[src/rtl/operand_fetch_if.sv]
// Operand-fetch stage bundle: issue request, writeback port,
// flag update and the registered operand outputs to the ALU.
interface operand_fetch_if #(
  parameter int DATA_WIDTH = 16,
  parameter int ADDR_WIDTH = 3
);
  logic                  Issue;
  logic                  Stall;
  logic [ADDR_WIDTH-1:0] Rs_A;
  logic [ADDR_WIDTH-1:0] Rs_B;
  logic [ADDR_WIDTH-1:0] Rd_In;
  logic [2:0]            Op_In;
  logic                  Wr_En;
  logic [ADDR_WIDTH-1:0] Wr_Addr;
  logic [DATA_WIDTH-1:0] Wr_Data;
  logic                  Flag_En;
  logic                  Carry_In;
  logic                  Zero_In;
  logic [DATA_WIDTH-1:0] A;
  logic [DATA_WIDTH-1:0] B;
  logic [2:0]            ALU_Code;
  logic [ADDR_WIDTH-1:0] Rd_Out;
  logic                  Op_Valid;
  logic                  Carry_Flag;
  logic                  Zero_Flag;

  modport master (
    output Issue, Stall, Rs_A, Rs_B, Rd_In, Op_In,
    output Wr_En, Wr_Addr, Wr_Data,
    output Flag_En, Carry_In, Zero_In,
    input  A, B, ALU_Code, Rd_Out, Op_Valid,
    input  Carry_Flag, Zero_Flag
  );

  modport slave (
    input  Issue, Stall, Rs_A, Rs_B, Rd_In, Op_In,
    input  Wr_En, Wr_Addr, Wr_Data,
    input  Flag_En, Carry_In, Zero_In,
    output A, B, ALU_Code, Rd_Out, Op_Valid,
    output Carry_Flag, Zero_Flag
  );
endinterface

[src/rtl/operand_fetch.sv]
// Operand fetch: 8x16 register file with write bypass, flags and
// a one-deep pipeline register feeding the ALU.
module operand_fetch #(
  parameter int DATA_WIDTH = 16,
  parameter int ADDR_WIDTH = 3
) (
  input logic clk,
  input logic rst_n,
  operand_fetch_if.slave bus
);
  localparam int NREG = 1 << ADDR_WIDTH;

  typedef struct packed {
    logic                  valid;
    logic [ADDR_WIDTH-1:0] rd;
    logic [2:0]            code;
    logic [DATA_WIDTH-1:0] b;
    logic [DATA_WIDTH-1:0] a;
  } of_ex_t;

  logic [DATA_WIDTH-1:0] rf_q [NREG];
  logic [DATA_WIDTH-1:0] src_a;
  logic [DATA_WIDTH-1:0] src_b;
  of_ex_t                pipe_d;
  of_ex_t                pipe_q;
  logic                  carry_d;
  logic                  carry_q;
  logic                  zero_d;
  logic                  zero_q;
  logic                  wr_ok;

  // R0 is never written, so the write path excludes it entirely
  assign wr_ok = bus.Wr_En && (bus.Wr_Addr != '0);

  always_comb begin
    src_a = rf_q[bus.Rs_A];
    if (bus.Rs_A == '0)
      src_a = '0;
    else if (wr_ok && (bus.Wr_Addr == bus.Rs_A))
      src_a = bus.Wr_Data;
  end

  always_comb begin
    src_b = rf_q[bus.Rs_B];
    if (bus.Rs_B == '0)
      src_b = '0;
    else if (wr_ok && (bus.Wr_Addr == bus.Rs_B))
      src_b = bus.Wr_Data;
  end

  always_comb begin
    pipe_d = pipe_q;
    if (!bus.Stall) begin
      if (bus.Issue) begin
        pipe_d.a     = src_a;
        pipe_d.b     = src_b;
        pipe_d.code  = bus.Op_In;
        pipe_d.rd    = bus.Rd_In;
        pipe_d.valid = 1'b1;
      end else begin
        pipe_d.valid = 1'b0;
      end
    end
  end

  always_comb begin
    carry_d = carry_q;
    zero_d  = zero_q;
    if (bus.Flag_En) begin
      carry_d = bus.Carry_In;
      zero_d  = bus.Zero_In;
    end
  end

  always_ff @(posedge clk or negedge rst_n) begin
    if (!rst_n) begin
      for (int i = 0; i < NREG; i++)
        rf_q[i] <= '0;
    end else if (wr_ok) begin
      rf_q[bus.Wr_Addr] <= bus.Wr_Data;
    end
  end

  always_ff @(posedge clk or negedge rst_n) begin
    if (!rst_n) begin
      pipe_q  <= '0;
      carry_q <= 1'b0;
      zero_q  <= 1'b0;
    end else begin
      pipe_q  <= pipe_d;
      carry_q <= carry_d;
      zero_q  <= zero_d;
    end
  end

  assign bus.A          = pipe_q.a;
  assign bus.B          = pipe_q.b;
  assign bus.ALU_Code   = pipe_q.code;
  assign bus.Rd_Out     = pipe_q.rd;
  assign bus.Op_Valid   = pipe_q.valid;
  assign bus.Carry_Flag = carry_q;
  assign bus.Zero_Flag  = zero_q;
endmodule
[src/flat_wrapper.sv]
// flat-port wrapper written by rule: the top's interface ports become plain ports
module operand_fetch_flat 
#(
  parameter int DATA_WIDTH = 16,
  parameter int ADDR_WIDTH = 3
)
  (clk, rst_n, bus_Issue, bus_Stall, bus_Rs_A, bus_Rs_B, bus_Rd_In, bus_Op_In, bus_Wr_En, bus_Wr_Addr, bus_Wr_Data, bus_Flag_En, bus_Carry_In, bus_Zero_In, bus_A, bus_B, bus_ALU_Code, bus_Rd_Out, bus_Op_Valid, bus_Carry_Flag, bus_Zero_Flag);
  operand_fetch_if #(.DATA_WIDTH(DATA_WIDTH), .ADDR_WIDTH(ADDR_WIDTH)) bus_i ();
  input logic clk;
  input logic rst_n;
  input wire logic [$bits(bus_i.Issue)-1:0] bus_Issue;
  input wire logic [$bits(bus_i.Stall)-1:0] bus_Stall;
  input wire logic [$bits(bus_i.Rs_A)-1:0] bus_Rs_A;
  input wire logic [$bits(bus_i.Rs_B)-1:0] bus_Rs_B;
  input wire logic [$bits(bus_i.Rd_In)-1:0] bus_Rd_In;
  input wire logic [$bits(bus_i.Op_In)-1:0] bus_Op_In;
  input wire logic [$bits(bus_i.Wr_En)-1:0] bus_Wr_En;
  input wire logic [$bits(bus_i.Wr_Addr)-1:0] bus_Wr_Addr;
  input wire logic [$bits(bus_i.Wr_Data)-1:0] bus_Wr_Data;
  input wire logic [$bits(bus_i.Flag_En)-1:0] bus_Flag_En;
  input wire logic [$bits(bus_i.Carry_In)-1:0] bus_Carry_In;
  input wire logic [$bits(bus_i.Zero_In)-1:0] bus_Zero_In;
  output wire logic [$bits(bus_i.A)-1:0] bus_A;
  output wire logic [$bits(bus_i.B)-1:0] bus_B;
  output wire logic [$bits(bus_i.ALU_Code)-1:0] bus_ALU_Code;
  output wire logic [$bits(bus_i.Rd_Out)-1:0] bus_Rd_Out;
  output wire logic [$bits(bus_i.Op_Valid)-1:0] bus_Op_Valid;
  output wire logic [$bits(bus_i.Carry_Flag)-1:0] bus_Carry_Flag;
  output wire logic [$bits(bus_i.Zero_Flag)-1:0] bus_Zero_Flag;
  assign bus_i.Issue = bus_Issue;
  assign bus_i.Stall = bus_Stall;
  assign bus_i.Rs_A = bus_Rs_A;
  assign bus_i.Rs_B = bus_Rs_B;
  assign bus_i.Rd_In = bus_Rd_In;
  assign bus_i.Op_In = bus_Op_In;
  assign bus_i.Wr_En = bus_Wr_En;
  assign bus_i.Wr_Addr = bus_Wr_Addr;
  assign bus_i.Wr_Data = bus_Wr_Data;
  assign bus_i.Flag_En = bus_Flag_En;
  assign bus_i.Carry_In = bus_Carry_In;
  assign bus_i.Zero_In = bus_Zero_In;
  assign bus_A = bus_i.A;
  assign bus_B = bus_i.B;
  assign bus_ALU_Code = bus_i.ALU_Code;
  assign bus_Rd_Out = bus_i.Rd_Out;
  assign bus_Op_Valid = bus_i.Op_Valid;
  assign bus_Carry_Flag = bus_i.Carry_Flag;
  assign bus_Zero_Flag = bus_i.Zero_Flag;
  operand_fetch #(.DATA_WIDTH(DATA_WIDTH), .ADDR_WIDTH(ADDR_WIDTH)) u_core (.clk(clk), .rst_n(rst_n), .bus(bus_i));
endmodule
[config.mk]
export PLATFORM = ihp-sg13g2
export DESIGN_NAME = operand_fetch_flat
export DESIGN_NICKNAME = d
export VERILOG_FILES = /design/src/rtl/operand_fetch_if.sv /design/src/rtl/operand_fetch.sv /design/src/flat_wrapper.sv
export SDC_FILE = /design/constraint.sdc
export NUM_CORES = 1
export LEC_CHECK = 0
export BUFFER_PORTS_ARGS = -buffer_cell sg13g2_buf_2
export CAP_MARGIN = 20
export CORE_ASPECT_RATIO = 1.75
export CORE_MARGIN = 25
export CORE_UTILIZATION = 30
export CTS_CLUSTER_DIAMETER = 120
export DETAILED_ROUTE_END_ITERATION = 16
export PLACE_DENSITY_LB_ADDON = 0.25
export SETUP_SLACK_MARGIN = 0.3
export SYNTH_ARGS = -nofsm -noshare
export SYNTH_HDL_FRONTEND = slang
export SYNTH_SLANG_ARGS = --single-unit
export TNS_END_PERCENT = 5
[constraint.sdc]
create_clock -name clk -period 0.95 [get_ports clk]
set_input_delay 0.095 -clock clk [delete_from_list [all_inputs] [get_ports clk]]
set_output_delay 0.095 -clock clk [all_outputs]
set_load 0.03 [all_outputs]
==> reports/results.env, run 1 <==
HPWLAFTERDP_UM=26000
PLACE.GP.CONGESTION=0.487
INSERTION_DELAY_PS=290
HOLD_SLACK_PS=28.1
FANOUT_VIOLATIONS=1
FINAL_MAX_SLEW_VIOL_COUNT=0
CAP_VIOLATIONS=0
SYNTH_AREA_LEADER_CELL='sg13g2_dfrbpq_1'
TIMING.REG2REG.WORST_PATH_DEPTH=5
TIGHTEST_SLEW_PS=273
CTS-BUFFERS-INSERTED=49
VIAS=5974
VIOLATIONS='fanout limit'
SYN-CELL-AREA_UM2=14100
CLOCK_SKEW_PS=5.47
STARTPOINT_TYPE='register'
GROUTE.USAGE.OVERALL_PCT=6.52
GRT_REMAINING_OVERFLOW=0
ROUTE.DETAILED.WL_PER_INST_UM=40.5
CTS-ROOT-TO-SINK-BUFFERS=3
MOST_NUMEROUS_CELL_IN_THE_YOSYS_NETLIST='sg13g2_dfrbpq_1'
SEQ_AREA_UM2=7560
CORE_REGION_AREA_UM2=46300
NUM_TAP_CELLS=0
CLOCK-ROOT-BUFFER='sg13g2_buf_16'
SYN_INST=609
FINISH.NET_COUNT=900
DRTPASS1ITERATIONS=4
SYNTH_SEQ_AREA_SHARE_PCT=53.1
SYNTH.AVG_CELL_AREA_UM2=23.2
REG2REG_SETUP_SLACK_PS=190
LAYOUT_CELL_AREA_EXCL_FILL_UM2=19100
TIMING.MAX_SLEW.REL_SLACK_PCT=89.1
POWER.DENSITY_nW_PER_UM2=1280
GRT_FIRST_PASS_WIRELENGTH_UM=51200
START_UTIL_PCT=30.5
MIN-DELAY-PATH-CLASS='in2reg'
MAX_CLOCK_FREQ_MHz=1310
AREA_OF_THE_MULTI_INPUT_GATES_UM2=6000
RSZ0062_AT_GRT='true'
SEQPWRFRAC_PCT=45.6
SYN_NETS=648
WL_UM=35000
POWER_FRAC_CLOCK_PCT=41.4
NETLIST.AREA_LEADER.SHARE_PCT=53.1
PATH_MAX_FANOUT=3
FINAL-HOLD-VIOLATION-COUNT=0
STARTPOINT='u_core.rf_q[109]'
DIE_AREA_UM2=72100
AREA_DELTA_SYNTH_FINAL_PCT=35.1
YS_WARN_COUNT=1
CTS_SINKS=153
ANTENNA_FOUND_INITIAL=0
SYNTHTOPCELLSBYAREA='sg13g2_dfrbpq_1 53%, sg13g2_mux2_1 20%, sg13g2_mux4_1 8.6%'
DRT.ANTENNA.VIOLATING_NETS=0
FIRST_GLOBAL_VIAS=6333
TIMING.CRITICAL_PATH.ARRIVAL_PS=930
IR_DROP_mV=34.1
DRIVE_GT1_SHARE_PCT=30.7
HOLD_PATH_STARTPOINT='bus_Wr_Data[1]'
OUTCOME='complete, but fails checks'
SETUP_SLACK_PS=189
TIMING.FINAL.CRIT_SHARE_PCT=80.1
DRTITER0DRC=335
DIE_HEIGHT_UM=337
CRITPATHCAPTURETYPE='register'
FIN_CRIT_PS=761
REG2REG_FROM='u_core.rf_q[109]'
SWITCHING_POWER_SUMMED_OVER_ALL_NETS_uW=4720
NUM_ANTENNA_CELLS=0
NFILLCELLS=2722
DRC_ERRORS=0
WORST_R2R_ENDPOINT='u_core.bus.B[13]'
PORTBUFFERS=79
WHS_ENDPOINT='u_core.bus.B[1]'
SWITCHING_SHARE_PCT=19.3
PATH_CLK_SLEW_PS=20
DOMINANT_SYNTHESIZED_FLOP_CELL='sg13g2_dfrbpq_1'
P_LEAK_uW=1.88
SYNTH-SEQ-CELLS=153
CTS_TREE='done'
P_INT_uW=19800
SETUP_VIOL=0
CTS_MAX_LEVEL=5
ROUTE.DETAILED.VIAS_PER_INST=6.90
PIN_COUNT_OF_THE_BIGGEST_NET_ENTERING_GLOBAL_ROUTING=17
SYNTH_COMMON_CELLS='153 x sg13g2_dfrbpq_1, 152 x sg13g2_mux2_1, 64 x sg13g2_a22oi_1'
WORST-ENDPOINT-REQUIRED_PS=1120
POWER.SHARE.COMBINATIONAL_PCT=13.0
POST_DP_CELL_AREA_UM2=15900
IO_PINS=80
CRIT_PATH_KIND='reg2reg'
YOSYSUNIQUECELLTYPES=29
PLACEMENT_ROWS=75
DIE_WIDTH_UM=214
DP_SLACK_PS=-226
MIN_DELAY_PATH_DEPTH=3
-- final cells by class --
cell class | instances | area share (%)
flip-flops and latches | 153 | 39.6
repair buffers | 271 | 17.1
clock buffers | 49 | 11.7
clock inverters | 7 | 0.200
multi-input cells | 386 | 31.4
-- worst max path at each step --
stage	endpoint	slack (ps)
floorplan	u_core.bus.B[2]	-20
global placement	u_core.bus.A[12]	-150
detailed placement	u_core.bus.A[14]	-230
CTS	bus_B[7]	200
global route	u_core.bus.A[14]	160
finish	u_core.bus.B[13]	190
-- through the flow --
stage	instances	util, %	setup TNS, ps	power, uW
after floorplan	609	-	-169	12900
after global placement	768	34.5	-6930	14000
after detailed placement	769	34.5	-9360	14100
after CTS	857	40.7	0	24500
after global routing	866	41.2	0	25200
final	866	41.2	0	24500
-- cells by family (layout without fill, tap and decap cells) --
| logic type | Yosys count | count (layout) | synth area share (%) |
|---|---|---|---|
| muxes | 184 | 184 | 28.2 |
| DFF | 153 | 153 | 53.1 |
| and+or+nand+nor | 67 | 67 | 4.02 |
| xor gates and xnor gates | 4 | 4 | 0.411 |
| AOI/OAI and AO/OA | 131 | 131 | 9.29 |
| buffers and inverters | 70 | 327 | 5.04 |
-- placed cells by master (no fill, tap or decap), types with 2 or more instances in the layout --
cell type | synthesis | routed
sg13g2_nand2_2 | 2 | 2
sg13g2_or2_1 | 4 | 3
sg13g2_buf_4 | 4 | 21
sg13g2_mux4_1 | 32 | 32
sg13g2_mux2_1 | 152 | 152
sg13g2_o21ai_1 | 33 | 33
sg13g2_buf_8 | 4 | 35
sg13g2_dlygate4sd3_1 | 0 | 23
sg13g2_a21oi_2 | 1 | 8
sg13g2_nand2b_2 | 1 | 2
sg13g2_nor2_2 | 0 | 8
sg13g2_inv_1 | 0 | 7
sg13g2_buf_2 | 39 | 95
sg13g2_a22oi_1 | 64 | 64
sg13g2_nor3_1 | 3 | 3
sg13g2_dfrbpq_1 | 153 | 118
sg13g2_and2_1 | 2 | 2
sg13g2_nand2_1 | 3 | 3
sg13g2_buf_1 | 22 | 92
sg13g2_xnor2_1 | 3 | 3
sg13g2_nor2b_2 | 2 | 3
sg13g2_dfrbpq_2 | 0 | 35
sg13g2_buf_16 | 1 | 54
sg13g2_nand2b_1 | 4 | 3
sg13g2_nor2_1 | 40 | 32
sg13g2_a21oi_1 | 32 | 25
-- registers in the layout, indices dropped and copies added, names as in the netlist --
| name | count |
|---|---|
| u_core.rf_q | 112 |
| u_core.bus.A | 16 |
| u_core.bus.B | 16 |
| u_core.bus.ALU_Code | 3 |
| u_core.bus.Rd_Out | 3 |
| u_core.bus.Carry_Flag | 1 |
| u_core.bus.Op_Valid | 1 |
| u_core.bus.Zero_Flag | 1 |
-- critical path, cell delays in order (launching register included) --
cell and delay, ps:
sg13g2_dfrbpq_1 190, sg13g2_mux2_1 120, sg13g2_a22oi_1 110, sg13g2_nor2_1 60, sg13g2_a21oi_1 90, sg13g2_o21ai_1 70
-- what timing repair did --
item / 4_1_cts / 5_1_grt
gates resized for setup: 39 / 42
hold buffers: 22 / 1
setup buffers: 10 / 8
pin swaps: 8 / 18
cloned: 0 / 0
endpoints found under the hold margin: 25 / 1
setup endpoints to repair: 141 / 151
-- routing by layer --
metal,routed length (um),track usage [%],vias to the layer above
Metal5,0,0,-
Metal4,1120,0.146,0
Metal3,13500,9.09,139
Metal2,20400,17.8,2886
Metal1,-,-,2949
-- power by group through the flow --
stage | Clock (uW) | Combinational, uW | Sequential, uW
5_1_grt | 10500 | 3430 | 11300
2_1_floorplan | 0 | 1710 | 11200
4_1_cts | 10200 | 3130 | 11100
3_5_place_dp | 0 | 2950 | 11200
3_3_place_gp | 0 | 2920 | 11100
6_report | 10100 | 3180 | 11200
(Power assumes the default switching activity.)
==> run 2, diff against run 1 <==
==> constraint.sdc (replaced) <==
create_clock -name clk -period 0.8 [get_ports clk]
set_input_delay 0.08 -clock clk [delete_from_list [all_inputs] [get_ports clk]]
set_output_delay 0.08 -clock clk [all_outputs]
set_load 0.03 [all_outputs]
==> reports/results.env, run 2 (same netlist as run 1, synthesis figures left out) <==
OUTCOME='complete, but fails checks'  # unchanged
VIOLATIONS='fanout limit'  # unchanged
SETUP_VIOL=0  # unchanged
HPWLAFTERDP_UM=26100  # was 26000 um
CAP_VIOLATIONS=0  # unchanged
INSERTION_DELAY_PS=290  # about the same
WORST-ENDPOINT-REQUIRED_PS=970  # was 1120 ps
P_INT_uW=23500  # was 19800 uW
P_LEAK_uW=1.88  # about the same
DRTPASS1ITERATIONS=4  # unchanged
ROUTE.DETAILED.VIAS_PER_INST=6.86  # was 6.90
TIGHTEST_SLEW_PS=235  # was 273 ps
RSZ0062_AT_GRT='true'  # unchanged
NUM_TAP_CELLS=0  # unchanged
WORSTSETUPENDPOINT='u_core.bus.A[3]'  # was u_core.bus.B[13]
CRIT_PATH_CELL_TRACE='mux2_1 > a22oi_1 > nor2_2 > a21oi_2 > o21ai_1'  # was mux2_1 > a22oi_1 > nor2_1 > a21oi_1 > o21ai_1
GRT_FIRST_PASS_WIRELENGTH_UM=50500  # was 51200 um
GROUTE.USAGE.OVERALL_PCT=6.49  # was 6.52%
SEQ_AREA_UM2=7540  # was 7560 um2
PORTBUFFERS=79  # unchanged
DRIVE_GT1_SHARE_PCT=32.0  # was 30.7%
CP.DEPTH=5  # unchanged
POST-PLACE-CELLS=774  # was 769
DRT.ANTENNA.VIOLATING_NETS=0  # unchanged
SWITCHING_SHARE_PCT=19.5  # was 19.3%
DRTITER0DRC=386  # was 335
PATH_MAX_FANOUT=3  # unchanged
SWITCHING_POWER_SUMMED_OVER_ALL_NETS_uW=5690  # was 4720 uW
REG2REG_SETUP_SLACK_PS=50  # was 190 ps
ANTENNA_FOUND_INITIAL=0  # unchanged
STARTPOINT='u_core.rf_q[35]'  # was u_core.rf_q[109]
CLOCK-ROOT-BUFFER='sg13g2_buf_16'  # unchanged
PATH_CLK_SLEW_PS=20  # about the same
WL_METAL2_UM=20600  # was 20400 um
FINAL_CELLS=866  # unchanged
VIAS=5945  # was 5974
CLOCK_SKEW_PS=6.15  # was 5.47 ps
WL_UM=35000  # about the same
POWER_FRAC_CLOCK_PCT=41.3  # was 41.4%
TIMING.CRITICAL_PATH.ARRIVAL_PS=920  # was 930 ps
TIMING.MAX_SLEW.REL_SLACK_PCT=90.6  # was 89.1%
STARTPOINT_TYPE='register'  # unchanged
POST_DP_CELL_AREA_UM2=16000  # was 15900 um2
DIE_AREA_UM2=72100  # unchanged
CRIT_PATH_KIND='reg2reg'  # unchanged
CTS_MAX_LEVEL=5  # unchanged
DIE_WIDTH_UM=214  # unchanged
SLOWEST_STAGE_CELL_CRIT_PATH='sg13g2_dfrbpq_2'  # was sg13g2_dfrbpq_1
AREA_OF_THE_MULTI_INPUT_GATES_UM2=6030  # was 6000 um2
FINAL_CORE_UTILIZATION_PCT=41.4  # was 41.2%
FIN_CRIT_PS=751  # was 761 ps
DIE_HEIGHT_UM=337  # unchanged
POWER.SHARE.COMBINATIONAL_PCT=13.4  # was 13.0%
IR_DROP_mV=10.6  # was 34.1 mV
CORE_REGION_AREA_UM2=46300  # unchanged
FINAL_MAX_SLEW_VIOL_COUNT=0  # unchanged
DRC_ERRORS=0  # unchanged
PLACEMENT_ROWS=75  # unchanged
FINAL-HOLD-VIOLATION-COUNT=0  # unchanged
FIRST_GLOBAL_VIAS=6190  # was 6333
ROUTED-WL-METAL4_UM=1160  # was 1120 um
PATH_BUF_INV=0  # unchanged
LAYOUT_CELL_AREA_EXCL_FILL_UM2=19200  # was 19100 um2
CTS-BUFFERS-INSERTED=49  # unchanged
MIN-DELAY-PATH-CLASS='in2reg'  # unchanged
CTS_TREE='done'  # unchanged
MAX_CLOCK_FREQ_MHz=1330  # was 1310 MHz
GRT_REMAINING_OVERFLOW=0  # unchanged
CP_TOP_FAMILY='compound AO/OA/AOI/OAI gates'  # unchanged
IO_PINS=80  # unchanged
AREA_DELTA_SYNTH_FINAL_PCT=35.6  # was 35.1%
POWER.DENSITY_nW_PER_UM2=1530  # was 1280 nW/um2
SLOWEST_DELAY_PS=190  # about the same
TIMING.REG2REG.WORST_PATH_DEPTH=5  # unchanged
METAL3_WIRELENGTH_UM=13200  # was 13500 um
LARGEST_REG_FLOPS=112  # unchanged
NUM_ANTENNA_CELLS=0  # unchanged
CTS-ROOT-TO-SINK-BUFFERS=3  # unchanged
WORST_R2R_ENDPOINT='u_core.bus.A[3]'  # was u_core.bus.B[13]
LAYOUT.CELLS.MOST_COMMON='sg13g2_mux2_1'  # unchanged
TIMING.FINAL.CRIT_SHARE_PCT=93.8  # was 80.1%
REG2REG_FROM='u_core.rf_q[35]'  # was u_core.rf_q[109]
PIN_COUNT_OF_THE_BIGGEST_NET_ENTERING_GLOBAL_ROUTING=17  # unchanged
NFILLCELLS=2726  # was 2722
SEQPWRFRAC_PCT=45.3  # was 45.6%
ROUTE.DETAILED.WL_PER_INST_UM=40.4  # was 40.5 um
FINISH.NET_COUNT=900  # unchanged
START_UTIL_PCT=30.5  # unchanged
CRITPATHCAPTURETYPE='register'  # unchanged
PLACE.GP.CONGESTION=0.489  # was 0.487
TNS_PS=0  # unchanged
FANOUT_VIOLATIONS=1  # unchanged
CTS_SINKS=153  # unchanged
LARGEST-REGISTER='u_core.rf_q'  # unchanged
COMMONEST_NON_FILL_NON_TAP_CELLS_IN_THE_LAYOUT='152 x sg13g2_mux2_1, 127 x sg13g2_dfrbpq_1, 99 x sg13g2_buf_2'  # was 152 x sg13g2_mux2_1, 118 x sg13g2_dfrbpq_1, 95 x sg13g2_buf_2
[run 2: changes by cell type in the layout (fill, tap and decap cells not counted), sizes merged]
cell         before  now
buf             297  299
dlygate4sd3      23   21
[run 2: layout make-up]
type                       count  share of cell area (%)
sequential                   153                    39.4
multi-input combinational    386                    31.5
timing repair buffer         271                    17.4
clock buffer                  49                    11.6
clock inverter                 7                   0.199
[run 2: worst min-delay path by stage]
stage | start | to | slack [ps] | depth (start not counted)
global placement | bus_Zero_In | u_core.bus.Zero_Flag | 270 | 2
detailed placement | bus_Op_In[1] | u_core.bus.ALU_Code[1] | 270 | 2
CTS | bus_Wr_Data[4] | u_core.bus.B[4] | 5 | 3
floorplan | rst_n | u_core.bus.ALU_Code[0] | 180 | 0
global route | bus_Wr_Data[7] | u_core.rf_q[87] | 7 | 2
finish | bus_Wr_Data[2] | u_core.rf_q[82] | 40 | 2
[run 2: power by group through the flow]
stage          Combinational (uW)  Clock (uW)  Sequential (uW)
3_5_place_dp                 3580           0            13200
3_3_place_gp                 3530           0            13200
5_1_grt                      4220       12500            13400
6_report                     3910       12100            13200
2_1_floorplan                2030           0            13300
4_1_cts                      3840       12100            13200
[run 2: metrics by stage]
step	power [uW]	hold WS, ps	setup WS, ps
2_1_floorplan	15300	177	-152
3_3_place_gp	16700	270	-357
3_5_place_dp	16800	272	-430
4_1_cts	29200	4.96	71.7
5_1_grt	30100	7.24	4.88
6_report	29200	37.3	49.5
[run 2: routing by layer]
layer / part of all wire, % / up-vias / GRT usage, %
Metal5: 0 / - / 0
Metal4: 3.3 / 0 / 0.00607
Metal3: 38 / 124 / 8.81
Metal2: 59 / 2880 / 18.1
Metal1: - / 2941 / -
[run 2: what timing repair did]
item	4_1_cts	5_1_grt
endpoints found under the hold margin	26	0
endpoints found under the setup margin	205	200
gates resized for setup	57	36
setup buffers	3	12
pin swaps	7	20
hold buffers	21	0
==> run 3, diff against run 2 <==
==> constraint.sdc (replaced) <==
create_clock -name clk -period 0.8 [get_ports clk]
set_input_delay 0.2 -clock clk [delete_from_list [all_inputs] [get_ports clk]]
set_output_delay 0.2 -clock clk [all_outputs]
set_load 0.03 [all_outputs]
==> reports/results.env, run 3 (same netlist as run 1, synthesis figures left out) <==
DIE_HEIGHT_UM=337  # unchanged
POST_CTS_HOLD_BUFFER_COUNT=0  # was 21
POWER_FRAC_CLOCK_PCT=40.5  # was 41.3%
LARGEST_REG_FLOPS=112  # unchanged
MIN-DELAY-PATH-CLASS='in2reg'  # unchanged
REG2REG_FROM='u_core.rf_q[40]'  # was u_core.rf_q[35]
CORE_REGION_AREA_UM2=46300  # unchanged
SEQ_AREA_UM2=7570  # was 7540 um2
NUM_TAP_CELLS=0  # unchanged
LAYOUT.CELLS.MOST_COMMON='sg13g2_mux2_1'  # unchanged
DRC_ERRORS=0  # unchanged
HPWLAFTERDP_UM=26600  # was 26100 um
WL_UM=35000  # about the same
FINISH.NET_COUNT=875  # was 900
PLACE.GP.CONGESTION=0.485  # was 0.489
DIE_WIDTH_UM=214  # unchanged
FINAL_MAX_SLEW_VIOL_COUNT=0  # unchanged
GRT_FIRST_PASS_WIRELENGTH_UM=51100  # was 50500 um
GROUTE.USAGE.OVERALL_PCT=6.55  # was 6.49%
AREA_OF_THE_MULTI_INPUT_GATES_UM2=6010  # was 6030 um2
DP_SLACK_PS=-498  # was -430 ps
TIGHTEST_SLEW_PS=270  # was 235 ps
PORTBUFFERS=79  # unchanged
ANTENNA_FOUND_INITIAL=0  # unchanged
SETUP_VIOL=26  # was 0
CAP_VIOLATIONS=0  # unchanged
P_LEAK_uW=1.86  # was 1.88 uW
RSZ0062_AT_GRT='true'  # unchanged
PATH_CLK_SLEW_PS=20  # about the same
POWER.SHARE.COMBINATIONAL_PCT=14.6  # was 13.4%
CLOCK_SKEW_PS=10.3  # was 6.15 ps
LARGEST-REGISTER='u_core.rf_q'  # unchanged
P_INT_uW=24000  # was 23500 uW
DRT.ANTENNA.VIOLATING_NETS=0  # unchanged
FANOUT_VIOLATIONS=1  # unchanged
SWITCHING_SHARE_PCT=19.1  # was 19.5%
AREA_DELTA_SYNTH_FINAL_PCT=40.9  # was 35.6%
TIMING.FINAL.CRIT_SHARE_PCT=108  # was 93.8%
TIMING.CRITICAL_PATH.ARRIVAL_PS=1030  # was 920 ps
ROUTE.DETAILED.WL_PER_INST_UM=41.6  # was 40.4 um
DRTITER0DRC=363  # was 386
PIN_COUNT_OF_THE_BIGGEST_NET_ENTERING_GLOBAL_ROUTING=17  # unchanged
FINAL-HOLD-VIOLATION-COUNT=0  # unchanged
FINAL_CELLS=841  # was 866
OUTCOME='complete, but fails checks'  # unchanged
DRIVE_GT1_SHARE_PCT=35.4  # was 32.0%
WORST-ENDPOINT-REQUIRED_PS=970  # about the same
SEQPWRFRAC_PCT=44.9  # was 45.3%
SETUP_SLACK_PS=-63.6  # was 49.5 ps
VIAS=5836  # was 5945
POST-PLACE-CELLS=775  # was 774
CTS-BUFFERS-INSERTED=49  # unchanged
GRT_REMAINING_OVERFLOW=0  # unchanged
CTS_SINKS=153  # unchanged
PWR_TOTAL_uW=29700  # was 29200 uW
FIRST_GLOBAL_VIAS=6191  # was 6190
STARTPOINT_TYPE='primary input'  # was register
STARTPOINT='bus_Wr_Addr[1]'  # was u_core.rf_q[35]
DIE_AREA_UM2=72100  # unchanged
NUM_ANTENNA_CELLS=0  # unchanged
VIOLATIONS='fanout limit, setup timing'  # was fanout limit
POWER.DENSITY_nW_PER_UM2=1490  # was 1530 nW/um2
CTS_TREE='done'  # unchanged
NFILLCELLS=2665  # was 2726
PLACEMENT_ROWS=75  # unchanged
DRTPASS1ITERATIONS=4  # unchanged
CLOCK-ROOT-BUFFER='sg13g2_buf_16'  # unchanged
IO_PINS=80  # unchanged
CTS-ROOT-TO-SINK-BUFFERS=3  # unchanged
ROUTE.DETAILED.VIAS_PER_INST=6.94  # was 6.86
TIMING.MAX_SLEW.REL_SLACK_PCT=89.2  # was 90.6%
PATH_MAX_FANOUT=8  # was 3
INSERTION_DELAY_PS=300  # was 290 ps
CRIT_PATH_KIND='in2reg'  # was reg2reg
CTS_MAX_LEVEL=5  # unchanged
CRITPATHCAPTURETYPE='register'  # unchanged
IR_DROP_mV=28.5  # was 10.6 mV
HOLD_PATH_STARTPOINT='bus_Carry_In'  # was bus_Wr_Data[2]
SWITCHING_POWER_SUMMED_OVER_ALL_NETS_uW=5670  # was 5690 uW
FIN_CRIT_PS=864  # was 751 ps
COMMONEST_NON_FILL_NON_TAP_CELLS_IN_THE_LAYOUT='152 x sg13g2_mux2_1, 112 x sg13g2_dfrbpq_1, 101 x sg13g2_buf_8'  # was 152 x sg13g2_mux2_1, 127 x sg13g2_dfrbpq_1, 99 x sg13g2_buf_2
MAX_CLOCK_FREQ_MHz=1160  # was 1330 MHz
START_UTIL_PCT=30.5  # unchanged
==> run 3: cell types whose count changed in the layout (fill, tap and decap cells not counted), moves of 2 or more <==
cell,delta
sg13g2_nand2_2,+2
sg13g2_a21oi_1,+10
sg13g2_buf_16,+9
sg13g2_dlygate4sd3_1,-21
sg13g2_a21oi_2,-10
sg13g2_nand2b_2,+4
sg13g2_buf_8,+60
sg13g2_buf_2,-41
sg13g2_buf_1,-12
sg13g2_buf_4,-20
sg13g2_dfrbpq_2,+15
sg13g2_nand2_1,-2
sg13g2_nand2b_1,-4
sg13g2_dfrbpq_1,-15
==> run 3: repair_timing <==
action,CTS,global route
endpoints found under the hold margin,0,0
setup endpoints to repair,192,192
resized for setup,194,13
setup buffers,6,4
pin swaps,50,18
==> run 3: power by group through the flow <==
| stage | logic (uW) | registers, uW | clock network (uW) |
|---|---|---|---|
| 3_5_place_dp | 3630 | 13200 | 0 |
| 6_report | 4330 | 13300 | 12000 |
| 2_1_floorplan | 2030 | 13300 | 0 |
| 4_1_cts | 4330 | 13300 | 12100 |
| 5_1_grt | 4620 | 13500 | 12400 |
| 3_3_place_gp | 3580 | 13100 | 0 |
==> run 3: path summary, 6_finish.rpt <==
kind	slack (ps)	end	cells after the start
min in group asynchronous	290	u_core.rf_q[77]	3
worst max register to register	40	u_core.bus.A[8]	5
worst min-delay path	100	u_core.bus.Carry_Flag	2
worst max-delay path	-60	u_core.bus.A[12]	8
worst min register to register	330	u_core.rf_q[69]	1
max in group asynchronous	340	u_core.rf_q[49]	3
==> run 3: per-layer routing <==
metal	vias to the layer above	wire [um]	track usage, %
Metal5	-	0	0
Metal4	0	628	0.0304
Metal3	112	13300	8.92
Metal2	2836	21000	18.2
Metal1	2888	-	-
==> run 3: cell type report <==
class	instances	area share (%)
Sequential cell	153	38.0
Timing Repair Buffer	246	20.4
Clock buffer	49	11.2
Multi-Input combinational cell	386	30.2
Clock inverter	7	0.192
==> run 3: metrics by stage <==
stage | setup TNS, ps | cell area (um2) | utilization, % | hold slack [ps]
global route | -1840 | 19900 | 43.0 | 54.7
detailed placement | -48150 | 16200 | 34.9 | 312
floorplan | -20370 | 14200 | - | 297
finish | -715 | 19900 | 43.0 | 103
global placement | -46140 | 16200 | 34.9 | 307
CTS | -279 | 19800 | 42.8 | 62.1
==> run 3: critical path, stage by stage <==
cell and delay (ps):
sg13g2_buf_16 60, sg13g2_buf_1 70, sg13g2_xor2_1 130, sg13g2_nor4_2 220, sg13g2_buf_2 140, sg13g2_buf_8 90, sg13g2_a22oi_1 70, sg13g2_o21ai_1 50
